===== config.mk =====
export PLATFORM = ihp-sg13g2
export DESIGN_NAME = tdm_burst_scheduler
export DESIGN_NICKNAME = d
export VERILOG_FILES = /design/src/rtl/tdm_burst_scheduler.sv
export SDC_FILE = /design/constraint.sdc
export NUM_CORES = 1
export LEC_CHECK = 0
export ABC_AREA = 1
export BUFFER_PORTS_ARGS = -buffer_cell sg13g2_buf_2
export CORE_AREA = 18 18 126 97
export DETAILED_ROUTE_END_ITERATION = 10
export DIE_AREA = 0 0 144 115
export HOLD_SLACK_MARGIN = 0.1
export PLACE_DENSITY = 0.58
export SLEW_MARGIN = 5
export SYNTH_ARGS = -nofsm -noshare
export SYNTH_HDL_FRONTEND = slang
export SYNTH_SLANG_ARGS = --single-unit

===== constraint.sdc =====
create_clock -name clk -period 0.95 [get_ports clk]
set_clock_uncertainty 0.1 [all_clocks]
set_input_delay 0.19 -clock clk [delete_from_list [all_inputs] [get_ports clk]]
set_output_delay 0.19 -clock clk [all_outputs]
set_load 0.05 [all_outputs]

===== src/rtl/tdm_burst_scheduler.sv =====
// Fixed-slot TDM scheduler: NUM_CH requesters share one link in frames of (GUARD idle + SLOT_LEN beat) slots.
// Accepted beats appear one cycle later; in_ready is the only flow control and the link never stalls.
module tdm_burst_scheduler #(
    parameter  int NUM_CH   = 4,
    parameter  int SLOT_LEN = 16,
    parameter  int GUARD    = 2,
    parameter  int DATA_W   = 8,
    localparam int CW       = (NUM_CH > 1) ? $clog2(NUM_CH) : 1
) (
    input  logic                     clk,
    input  logic                     rst,
    input  logic                     enable,
    input  logic [NUM_CH-1:0]        in_valid,
    input  logic [NUM_CH*DATA_W-1:0] in_data,
    output logic [NUM_CH-1:0]        in_ready,
    output logic                     out_valid,
    output logic [DATA_W-1:0]        out_data,
    output logic [CW-1:0]            out_ch,
    output logic                     slot_start,
    output logic                     frame_start,
    output logic                     slot_empty
);

    localparam int BW = (SLOT_LEN > 1) ? $clog2(SLOT_LEN) : 1;
    localparam int GW = (GUARD > 0) ? $clog2(GUARD + 1) : 1;

    localparam logic [BW-1:0]     BEAT_LAST  = BW'(SLOT_LEN - 1);
    localparam logic [GW-1:0]     GUARD_LAST = GW'((GUARD > 0) ? GUARD - 1 : 0);
    localparam logic [CW-1:0]     CH_LAST    = CW'(NUM_CH - 1);
    localparam logic [NUM_CH-1:0] ONE_HOT0   = NUM_CH'(1);

    typedef enum logic [1:0] {
        S_IDLE,
        S_GUARD,
        S_SLOT
    } state_t;

    // With no guard interval every run/slot boundary goes straight into the next slot.
    localparam state_t RUN_ENTRY = (GUARD == 0) ? S_SLOT : S_GUARD;

    state_t        state, state_nxt;
    logic [CW-1:0] cur_ch, cur_ch_nxt;
    logic [BW-1:0] beat_cnt, beat_cnt_nxt;
    logic [GW-1:0] guard_cnt, guard_cnt_nxt;
    logic          xfer_seen;

    logic in_slot;
    logic slot_last;
    logic xfer;
    logic seen_now;

    assign in_slot     = (state == S_SLOT);
    assign slot_last   = in_slot && (beat_cnt == BEAT_LAST);
    assign xfer        = in_slot && in_valid[cur_ch];
    assign in_ready    = (in_slot && !rst) ? (ONE_HOT0 << cur_ch) : '0;
    assign slot_start  = in_slot && (beat_cnt == '0);
    assign frame_start = slot_start && (cur_ch == '0);
    // Stale history is ignored on the first slot cycle so a fresh slot starts clean.
    assign seen_now    = (slot_start ? 1'b0 : xfer_seen) | xfer;

    always_ff @(posedge clk) begin
        if (rst) begin
            state     <= S_IDLE;
            cur_ch    <= '0;
            beat_cnt  <= '0;
            guard_cnt <= '0;
        end else begin
            state     <= state_nxt;
            cur_ch    <= cur_ch_nxt;
            beat_cnt  <= beat_cnt_nxt;
            guard_cnt <= guard_cnt_nxt;
        end
    end

    always_comb begin
        state_nxt     = state;
        cur_ch_nxt    = cur_ch;
        beat_cnt_nxt  = beat_cnt;
        guard_cnt_nxt = guard_cnt;
        case (state)
            S_IDLE: begin
                if (enable) begin
                    state_nxt     = RUN_ENTRY;
                    cur_ch_nxt    = '0;
                    beat_cnt_nxt  = '0;
                    guard_cnt_nxt = '0;
                end
            end
            S_GUARD: begin
                if (guard_cnt == GUARD_LAST) begin
                    state_nxt     = S_SLOT;
                    guard_cnt_nxt = '0;
                    beat_cnt_nxt  = '0;
                end else begin
                    guard_cnt_nxt = guard_cnt + 1'b1;
                end
            end
            S_SLOT: begin
                if (slot_last) begin
                    beat_cnt_nxt = '0;
                    cur_ch_nxt   = (cur_ch == CH_LAST) ? '0 : cur_ch + 1'b1;
                    state_nxt    = enable ? RUN_ENTRY : S_IDLE;
                end else begin
                    beat_cnt_nxt = beat_cnt + 1'b1;
                end
            end
            default: state_nxt = S_IDLE;
        endcase
    end

    always_ff @(posedge clk) begin
        if (rst) begin
            out_valid  <= 1'b0;
            out_data   <= '0;
            out_ch     <= '0;
            xfer_seen  <= 1'b0;
            slot_empty <= 1'b0;
        end else begin
            out_valid  <= xfer;
            if (xfer) begin
                out_data <= in_data[cur_ch*DATA_W +: DATA_W];
                out_ch   <= cur_ch;
            end
            xfer_seen  <= seen_now;
            slot_empty <= slot_last && !seen_now;
        end
    end

endmodule


==> out/qor.csv, run 1 <==
metric,value,unit
RSZ-0062 raised after global routing,true,
initial cell density of the core,0.344,
initial antenna violation count,0,
HPWL Detailed,5680,µm
total leakage power,262,nW
"commonest cells after routing, fill and taps aside","sg13g2_buf_2, sg13g2_nand2_1, sg13g2_nand3_1, sg13g2_buf_1, sg13g2_tiehi",
Core Box Area,0.00813,mm²
clock buffers created by TritonCTS,5,
result of the run,"finished, violations left",
Avg WL per Cell,20.2,µm
critical path cell sequence,"inv_4, nor2_2, nand2_2, nor3_2, and2_2, buf_8",
Worst setup EP type,primary output,
Syn Area/Cell,12.4,µm²
post-layout instance count excluding filler cells,352,
internal portion of total power,2.01,mW
worst vdd rail ir drop,12.3,mV
peak per-stage delay on the critical path,0.21,ns
Metal3 Routed Length,3320,µm
share of the cycle needed by the critical path after routing,1.24,
Critical-path top delay cell,sg13g2_dfrbpq_2,
Psw,696,µW
total power of the final layout,2.70,mW
NumNets Final,390,
minimum period implied by the final worst setup slack,1.18,ns
gpl congestion,0.486,
I/O pin cnt,57,
hold slack,0.184,ns
Die Outline Area,0.0166,mm²
number of buffers and inverters on the critical path,2,
class of the tightest hold or removal check,in -> reg,
first-pass GRT wire length,11200,µm
clk sink count,23,
signal arrival time at the worst endpoint,0.89,ns
"most common cell after layout, fill and taps aside",sg13g2_buf_2,
setup slack after layout,-0.225,ns
CTS HTree Levels,2,
total standard cell area after synthesis,0.00280,mm²
pin count of the biggest net entering global routing,9,
synthesized flop and latch total,23,
clock tree from TritonCTS,done,
GR Overflow Total,0,
pwr/cell area,630,mW/mm²
post-route cell area,0.00429,mm²
all-layer global routing usage,0.0606,
Total Neg Setup Slack,-3.32,ns
proportion of power drawn by the clock network,0.168,
Critical Path RT,0.66,ns
via count of the first global-routing pass,1879,
total length of routed Metal4 wires,67,µm
first drt pass iteration count,4,
remaining number of nets flagged by the antenna check after routing,0,
antenna cells,0,
# placed instances,341,
dominant delay contributor by cell family on the critical path,simple AND/OR/NAND/NOR gates,
Iteration-0 DRC Markers,60,
max-slew violation total from the final report,0,
Slew HR,0.911,
number of port buffers,56,
FP Rows,20,
sequential fraction of the synthesis area,0.403,
insertion delay of the later-clocked pin in the worst-skew pair,0.20,ns
number of library cell types mapped by synthesis,23,
Synth Warn #,1,
growth of design area from synthesis to finish,53.2,%
sum of routed wire segments on Metal2,3720,µm
switching portion of total power,0.258,
number of maximum-capacitance constraint violations,0,
placed inst area,0.00382,mm²
logic gate share of total power,0.306,
clk slew on worst S/H paths,0.05,ns
sequential power share,0.526,
tapcell count,0,
overall routed net length,7110,µm
maximum fanout along the worst path,3,
Final Hold Viols,0,
element type at the critical path start,register,
chip width,144,µm
top layer reached by signal wires,Metal4,
"buffers from clock root to sink, at most",2,
final setup vio count,23,
share of post-route cells with drive strength above 1,0.366,
final core utilization,0.527,
Place WS,-0.128,ns
Vias,1712,
upper clock frequency limit,0.851,GHz
CTS Hold Bufs,0,
Worst Max-Slew Pin Slew,0.224,ns
root buf cell,sg13g2_buf_4,
post-DR vias/cell,4.86,
filler cell count in the final layout,508,
height of the die,115,µm
cell count after synthesis,225,
remaining design rule violation count,0,
violated checks,negative setup slack,
max-fanout violation count,0,
WS Path Type,reg -> out,
layer usage:
layer | up-vias | global-route usage
Metal1 | 967 | -
Metal2 | 735 | 0.146
Metal3 | 10 | 0.103
Metal4 | 0 | 0
Metal5 | - | 0
Yosys cell counts:
cell | n | area [µm²]
sg13g2_nand2_1 | 51 | 370
sg13g2_nand3_1 | 40 | 363
sg13g2_nor2_1 | 33 | 240
sg13g2_dfrbpq_1 | 23 | 1130
sg13g2_inv_1 | 16 | 87.1
sg13g2_nor2b_1 | 14 | 127
sg13g2_nand2b_1 | 8 | 72.6
sg13g2_a21oi_1 | 7 | 63.5
sg13g2_nor3_1 | 5 | 45.4
sg13g2_o21ai_1 | 5 | 45.4
sg13g2_buf_2 | 4 | 36.3
sg13g2_buf_1 | 3 | 21.8
sg13g2_nand2_2 | 3 | 32.7
sg13g2_nor2_2 | 3 | 32.7
sg13g2_buf_8 | 2 | 47.2
sg13g2_a22oi_1 | 1 | 10.8
sg13g2_and2_1 | 1 | 9.07
sg13g2_buf_4 | 1 | 14.5
sg13g2_inv_2 | 1 | 7.26
sg13g2_inv_4 | 1 | 10.9
sg13g2_nand4_1 | 1 | 10.9
sg13g2_nor3_2 | 1 | 16.3
sg13g2_tiehi | 1 | 7.26
cells by family after synthesis:
group                  after synthesis  share of synthesized area
DFF                                 23                      0.403
buffers and inverters               28                     0.0804
other                                1                    0.00259
and+or+nand+nor                    160                      0.471
AOI/OAI and AO/OA                   13                     0.0428
worst register-to-register path, stage delays in order, from the launching register on:
cell             delay, ns
sg13g2_dfrbpq_2       0.20
sg13g2_buf_8          0.08
sg13g2_buf_8          0.07
sg13g2_nor3_2         0.10
sg13g2_nor2_2         0.05
sg13g2_nand2_2        0.07
sg13g2_nand2_2        0.08
sg13g2_buf_8          0.11
sg13g2_nand2b_1       0.04
sg13g2_nor2b_1        0.09
what timing repair did:
action | 4_1_cts | 5_1_grt
endpoints found under the setup margin | 28 | 29
pin swaps | 15 | 6
setup buffers | 26 | 2
resized for setup | 48 | 16
power groups by stage:
stage	combinational [mW]	clock, mW	sequential, mW
3_5_place_dp	0.676	0	1.43
4_1_cts	0.801	0.472	1.42
3_3_place_gp	0.673	0	1.43
2_1_floorplan	0.377	0	1.47
6_report	0.827	0.453	1.42
5_1_grt	0.907	0.519	1.42
path summary, 6_finish.rpt:
path / start / endpoint / slack (ns) / depth (start not counted)
max: state[1] / frame_start / -0.23 / 6
min: enable / state[0] / 0.18 / 5
max reg2reg: cur_ch[0] / out_data[4] / -0.16 / 9
min reg2reg: out_ch[0] / out_ch[0] / 0.21 / 2
cell type report:
class / count / area (µm²) / area share
clock buffers: 7 / 87.1 / 0.0203
multi-input cells: 173 / 1560 / 0.363
tie cells: 23 / 167 / 0.0390
flip-flops and latches: 23 / 1130 / 0.265
repair buffers: 107 / 1210 / 0.282
inverters: 18 / 127 / 0.0296
clock inverters: 1 / 5.44 / 0.00127
registers in the layout (all words and copies together), names as in the netlist:
register and cells:
beat_cnt 4, cur_ch 2, guard_cnt 2, out_ch 2
out_data 8, out_valid 1, slot_empty 1, state 2
xfer_seen 1
No activity file was read; power rests on OpenSTA's default activity.
==> inputs of run 2 (changes only) <==
==> constraint.sdc (replaced) <==
create_clock -name clk -period 0.95 [get_ports clk]
set_clock_uncertainty 0.1 [all_clocks]
set_input_delay 0.19 -clock clk [delete_from_list [all_inputs] [get_ports clk]]
set_output_delay 0.19 -clock clk [all_outputs]
set_load 0.02 [all_outputs]
==> out/qor.csv, run 2 (synthesized netlist as in run 1, its figures left out) <==
metric,value,unit,change
share of post-route cells with drive strength above 1,0.350,,was 0.366
insertion delay of the later-clocked pin in the worst-skew pair,0.20,ns,about the same
Core Box Area,0.00813,mm²,unchanged
Critical-path top delay cell,sg13g2_dfrbpq_2,,unchanged
RSZ-0062 raised after global routing,true,,unchanged
sum of routed wire segments on Metal2,3560,µm,was 3720 µm
Avg WL per Cell,19.0,µm,was 20.2 µm
Vias,1684,,was 1712
"most common cell after layout, fill and taps aside",sg13g2_buf_2,,unchanged
initial antenna violation count,0,,unchanged
CTS HTree Levels,2,,unchanged
first-pass GRT wire length,10800,µm,was 11200 µm
hold slack,0.121,ns,was 0.184 ns
Worst setup EP type,primary output,,unchanged
all-layer global routing usage,0.0585,,was 0.0606
maximum fanout along the worst path,4,,was 3
clk sink count,23,,unchanged
clock tree from TritonCTS,done,,unchanged
signal arrival time at the worst endpoint,0.87,ns,was 0.89 ns
max-slew violation total from the final report,0,,unchanged
pwr/cell area,624,mW/mm²,was 630 mW/mm²
Critical Path RT,0.66,ns,about the same
tapcell count,0,,unchanged
chip width,144,µm,unchanged
Die Outline Area,0.0166,mm²,unchanged
I/O pin cnt,57,,unchanged
max-fanout violation count,0,,unchanged
growth of design area from synthesis to finish,49.0,%,was 53.2%
Slew HR,0.941,,was 0.911
initial cell density of the core,0.344,,unchanged
Iteration-0 DRC Markers,52,,was 60
Worst Max-Slew Pin Slew,0.149,ns,was 0.224 ns
FP Rows,20,,unchanged
total length of routed Metal4 wires,42,µm,was 67 µm
number of maximum-capacitance constraint violations,0,,unchanged
final setup vio count,26,,was 23
NumNets Final,395,,was 390
"buffers from clock root to sink, at most",2,,unchanged
largest registers,"out_data (8), beat_cnt (4)",,unchanged
violated checks,negative setup slack,,unchanged
sequential cell area,0.00113,mm²,unchanged
number of port buffers,56,,unchanged
root buf cell,sg13g2_buf_4,,unchanged
Metal3 Routed Length,3190,µm,was 3320 µm
total leakage power,261,nW,was 262 nW
flip-flop count of the largest register after layout,8,,unchanged
GR Overflow Total,0,,unchanged
gpl congestion,0.496,,was 0.486
post-DR vias/cell,4.72,,was 4.86
clk slew on worst S/H paths,0.05,ns,about the same
element type at the critical path start,register,,unchanged
antenna cells,0,,unchanged
result of the run,"finished, violations left",,unchanged
CTS Hold Bufs,0,,unchanged
peak per-stage delay on the critical path,0.20,ns,was 0.21 ns
via count of the first global-routing pass,1866,,was 1879
placed inst area,0.00379,mm²,was 0.00382 mm²
setup slack after layout,-0.214,ns,was -0.225 ns
most flop-heavy register,out_data,,unchanged
clock buffers created by TritonCTS,5,,unchanged
critical path cell sequence,"buf_2, nor2_2, buf_2, and2_2, buf_8",,"was inv_4, nor2_2, nand2_2, nor3_2, and2_2, buf_8"
pin count of the biggest net entering global routing,9,,unchanged
upper clock frequency limit,0.859,GHz,was 0.851 GHz
worst vdd rail ir drop,7.12,mV,was 12.3 mV
minimum period implied by the final worst setup slack,1.16,ns,was 1.18 ns
HPWL Detailed,5560,µm,was 5680 µm
filler cell count in the final layout,538,,was 508
post-route cell area,0.00417,mm²,was 0.00429 mm²
share of the cycle needed by the critical path after routing,1.23,,was 1.24
first drt pass iteration count,4,,unchanged
height of the die,115,µm,unchanged
area of the multi-input gates,0.00153,mm²,was 0.00156 mm²
"commonest cells after routing, fill and taps aside","sg13g2_buf_2, sg13g2_nand2_1, sg13g2_nand3_1, sg13g2_buf_1, sg13g2_tiehi",,unchanged
overall routed net length,6780,µm,was 7110 µm
remaining number of nets flagged by the antenna check after routing,0,,unchanged
class of the tightest hold or removal check,in -> reg,,unchanged
WS Path Type,reg -> out,,unchanged
remaining design rule violation count,0,,unchanged
cell seen most often among critical-path stages,sg13g2_buf_2,,
Final Hold Viols,0,,unchanged
## run 2: final cells by class
class / count / share of cell area
inverter: 18 / 0.0300
multi-input combinational: 173 / 0.368
timing repair buffer: 112 / 0.268
clock buffer: 7 / 0.0209
tie: 23 / 0.0400
clock inverter: 1 / 0.00131
sequential: 23 / 0.272
## run 2: metrics by stage
stage | TNS (ns) | utilization | setup slack, ns | cells | total power [mW]
CTS | -3.91 | 0.499 | -0.232 | 357 | 2.56
detailed placement | -2.43 | 0.466 | -0.164 | 343 | 2.05
floorplan | -0.780 | - | -0.181 | 247 | 1.81
finish | -3.47 | 0.513 | -0.214 | 357 | 2.60
global route | -5.89 | 0.513 | -0.300 | 357 | 2.75
global placement | -2.08 | 0.466 | -0.144 | 343 | 2.04
## run 2: final timing paths
check                     from      endpoint  slack [ns]  cells past startpoint
setup reg to reg     cur_ch[1]     out_ch[0]       -0.18                     10
hold reg to reg   guard_cnt[1]  guard_cnt[1]        0.18                      2
hold / removal             rst     xfer_seen        0.12                      3
setup / recovery     cur_ch[1]   frame_start       -0.21                      5
## run 2: report_power, final
part           switching (mW)  internal [mW]  total [mW]
Clock                   0.227          0.221       0.448
Combinational           0.391          0.350       0.741
Sequential             0.0221           1.39        1.41
Total                   0.640           1.96        2.60
## run 2: routing by layer
metal | global-route usage | vias up | part of all wire
Metal5 | 0 | - | 0
Metal4 | 0 | 0 | 0.0062
Metal3 | 0.102 | 11 | 0.47
Metal2 | 0.137 | 700 | 0.52
Metal1 | - | 973 | -
## run 2: critical path, delay by kind of cell (launching register included)
family | cells | cell delay (ns)
DFF | 1 | 0.20
and+or+nand+nor | 2 | 0.20
buffers and inverters | 3 | 0.27
## run 2: repair_timing
| item | 4_1_cts | 5_1_grt |
|---|---|---|
| endpoints found under the setup margin | 28 | 29 |
| pin swaps | 10 | 9 |
| resized for setup | 29 | 20 |
| setup buffers | 34 | 3 |
==> inputs of run 3 (changes only) <==
--- a/config.mk
+++ b/config.mk
@@ -7,11 +7,11 @@
 export LEC_CHECK = 0
 export ABC_AREA = 1
 export BUFFER_PORTS_ARGS = -buffer_cell sg13g2_buf_2
-export CORE_AREA = 18 18 126 97
+export CORE_AREA = 18 18 112 87
 export DETAILED_ROUTE_END_ITERATION = 10
-export DIE_AREA = 0 0 144 115
+export DIE_AREA = 0 0 130 105
 export HOLD_SLACK_MARGIN = 0.1
-export PLACE_DENSITY = 0.58
+export PLACE_DENSITY = 0.74
 export SLEW_MARGIN = 5
 export SYNTH_ARGS = -nofsm -noshare
 export SYNTH_HDL_FRONTEND = slang
==> out/qor.csv, run 3 (synthesized netlist as in run 1, its figures left out) <==
metric,value,unit,change
Metal3 Routed Length,3010,µm,was 3190 µm
pwr/cell area,630,mW/mm²,was 624 mW/mm²
Worst Max-Slew Pin Slew,0.152,ns,was 0.149 ns
pin count of the biggest net entering global routing,9,,unchanged
number of port buffers,56,,unchanged
Critical Path RT,0.66,ns,about the same
"most common cell after layout, fill and taps aside",sg13g2_buf_2,,unchanged
Critical-path top delay cell,sg13g2_dfrbpq_2,,unchanged
remaining number of nets flagged by the antenna check after routing,0,,unchanged
FP Rows,18,,was 20
cell seen most often among critical-path stages,sg13g2_buf_8,,was sg13g2_buf_2
Crit Reg-Reg Startpoint,cur_ch[1],,unchanged
Iteration-0 DRC Markers,64,,was 52
clock tree from TritonCTS,done,,unchanged
I/O pin cnt,57,,unchanged
GR Overflow Total,0,,unchanged
total leakage power,153,nW,was 261 nW
chip width,130,µm,was 144 µm
total power of the final layout,2.71,mW,was 2.60 mW
first drt pass iteration count,4,,unchanged
min-delay src,enable,,was rst
Core Box Area,0.00637,mm²,was 0.00813 mm²
peak per-stage delay on the critical path,0.21,ns,was 0.20 ns
first-pass GRT wire length,10600,µm,was 10800 µm
top layer reached by signal wires,Metal4,,unchanged
CTS HTree Levels,2,,unchanged
Slew HR,0.940,,was 0.941
WS Path Type,reg -> out,,unchanged
violated checks,negative setup slack,,unchanged
class of the tightest hold or removal check,in -> reg,,unchanged
height of the die,105,µm,was 115 µm
"commonest cells after routing, fill and taps aside","sg13g2_buf_2, sg13g2_nand2_1, sg13g2_nand3_1, sg13g2_buf_1, sg13g2_tiehi",,unchanged
Worst setup EP type,primary output,,unchanged
initial antenna violation count,0,,unchanged
signal arrival time at the worst endpoint,0.89,ns,was 0.87 ns
worst vdd rail ir drop,10.3,mV,was 7.12 mV
largest registers,"out_data (8), beat_cnt (4)",,unchanged
insertion delay of the later-clocked pin in the worst-skew pair,0.20,ns,about the same
clk slew on worst S/H paths,0.05,ns,about the same
worst flop-to-flop path endpoint,out_data[0],,was out_ch[0]
initial cell density of the core,0.439,,was 0.344
max-fanout violation count,0,,unchanged
remaining design rule violation count,0,,unchanged
gpl congestion,0.494,,was 0.496
setup slack after layout,-0.228,ns,was -0.214 ns
Die Outline Area,0.0137,mm²,was 0.0166 mm²
share of post-route cells with drive strength above 1,0.374,,was 0.350
via count of the first global-routing pass,1825,,was 1866
post-DR vias/cell,4.88,,was 4.72
"buffers from clock root to sink, at most",2,,unchanged
result of the run,"finished, violations left",,unchanged
critical path cell sequence,"buf_8, nor2_2, buf_2, and2_2, buf_8",,"was buf_2, nor2_2, buf_2, and2_2, buf_8"
endpoint with the worst hold slack,state[0],,was xfer_seen
clk sink count,23,,unchanged
flop-to-flop setup slack,-0.17,ns,was -0.18 ns
Final Hold Viols,0,,unchanged
growth of design area from synthesis to finish,53.9,%,was 49.0%
max-slew violation total from the final report,0,,unchanged
Place WS,-0.125,ns,was -0.164 ns
Avg WL per Cell,18.7,µm,was 19.0 µm
hold slack,0.176,ns,was 0.121 ns
count of cells along the worst hold path,5,,was 3
flip-flop count of the largest register after layout,8,,unchanged
tapcell count,0,,unchanged
NumNets Final,394,,was 395
element type at the critical path start,register,,unchanged
final core utilization,0.676,,was 0.513
most flop-heavy register,out_data,,unchanged
number of cells traversed by the worst register-to-register path,9,,was 10
RSZ-0062 raised after global routing,true,,unchanged
maximum fanout along the worst path,3,,was 4
HPWL Detailed,5240,µm,was 5560 µm
sum of routed wire segments on Metal2,3560,µm,about the same
root buf cell,sg13g2_buf_4,,unchanged
final setup vio count,25,,was 26
antenna cells,0,,unchanged
total length of routed Metal4 wires,97,µm,was 42 µm
all-layer global routing usage,0.0686,,was 0.0585
clock buffers created by TritonCTS,5,,unchanged
minimum period implied by the final worst setup slack,1.18,ns,was 1.16 ns
Vias,1737,,was 1684
upper clock frequency limit,0.849,GHz,was 0.859 GHz
overall routed net length,6660,µm,was 6780 µm
number of maximum-capacitance constraint violations,0,,unchanged
share of the cycle needed by the critical path after routing,1.24,,was 1.23
==> run 3: worst max-delay path by stage <==
stage | startpoint | slack [ns] | endpoint
after global placement | cur_ch[1] | -0.09 | out_ch[1]
after global routing | state[1] | -0.30 | frame_start
after detailed placement | cur_ch[0] | -0.13 | out_data[4]
after floorplan | state[1] | -0.18 | frame_start
after CTS | state[1] | -0.22 | frame_start
final | cur_ch[1] | -0.23 | frame_start
==> run 3: critical path: cells and delay by family (launching register included) <==
kind,cells,cell delay (ns)
buffers and inverters,3,0.27
flip-flops,1,0.21
AND/OR/NAND/NOR,2,0.21
==> run 3: per-stage QoR <==
stage          cells  cell area [µm²]  TNS [ns]
6_report         356             4310     -3.45
4_1_cts          359             4200     -3.22
2_1_floorplan    247             2980    -0.780
3_3_place_gp     340             3790     -1.29
5_1_grt          356             4310     -5.35
3_5_place_dp     340             3790     -1.63
==> run 3: layer usage <==
metal / vias up / GRT usage
Metal5: - / 0
Metal4: 0 / 0
Metal3: 20 / 0.114
Metal2: 741 / 0.169
Metal1: 976 / -
==> run 3: where the power goes <==
group | internal, mW | total, mW | switching (mW)
logic | 0.431 | 0.837 | 0.406
registers | 1.39 | 1.42 | 0.0290
clock network | 0.221 | 0.455 | 0.234
total | 2.04 | 2.71 | 0.669
==> run 3: repair_timing <==
item / CTS / global route
gates resized for setup: 39 / 26
setup buffers: 14 / 4
gates cloned: 0 / 0
hold buffers: 0 / 0
setup endpoints to repair: 25 / 27
pin swaps: 8 / 10
==> run 3: layout make-up <==
type	instances	area, µm²
Clock buffer	7	87.1
Clock inverter	1	5.44
Fill cell	367	2060
Inverter	18	134
Multi-Input combinational cell	173	1550
Sequential cell	23	1140
Tie cell	23	167
Timing Repair Buffer	111	1220
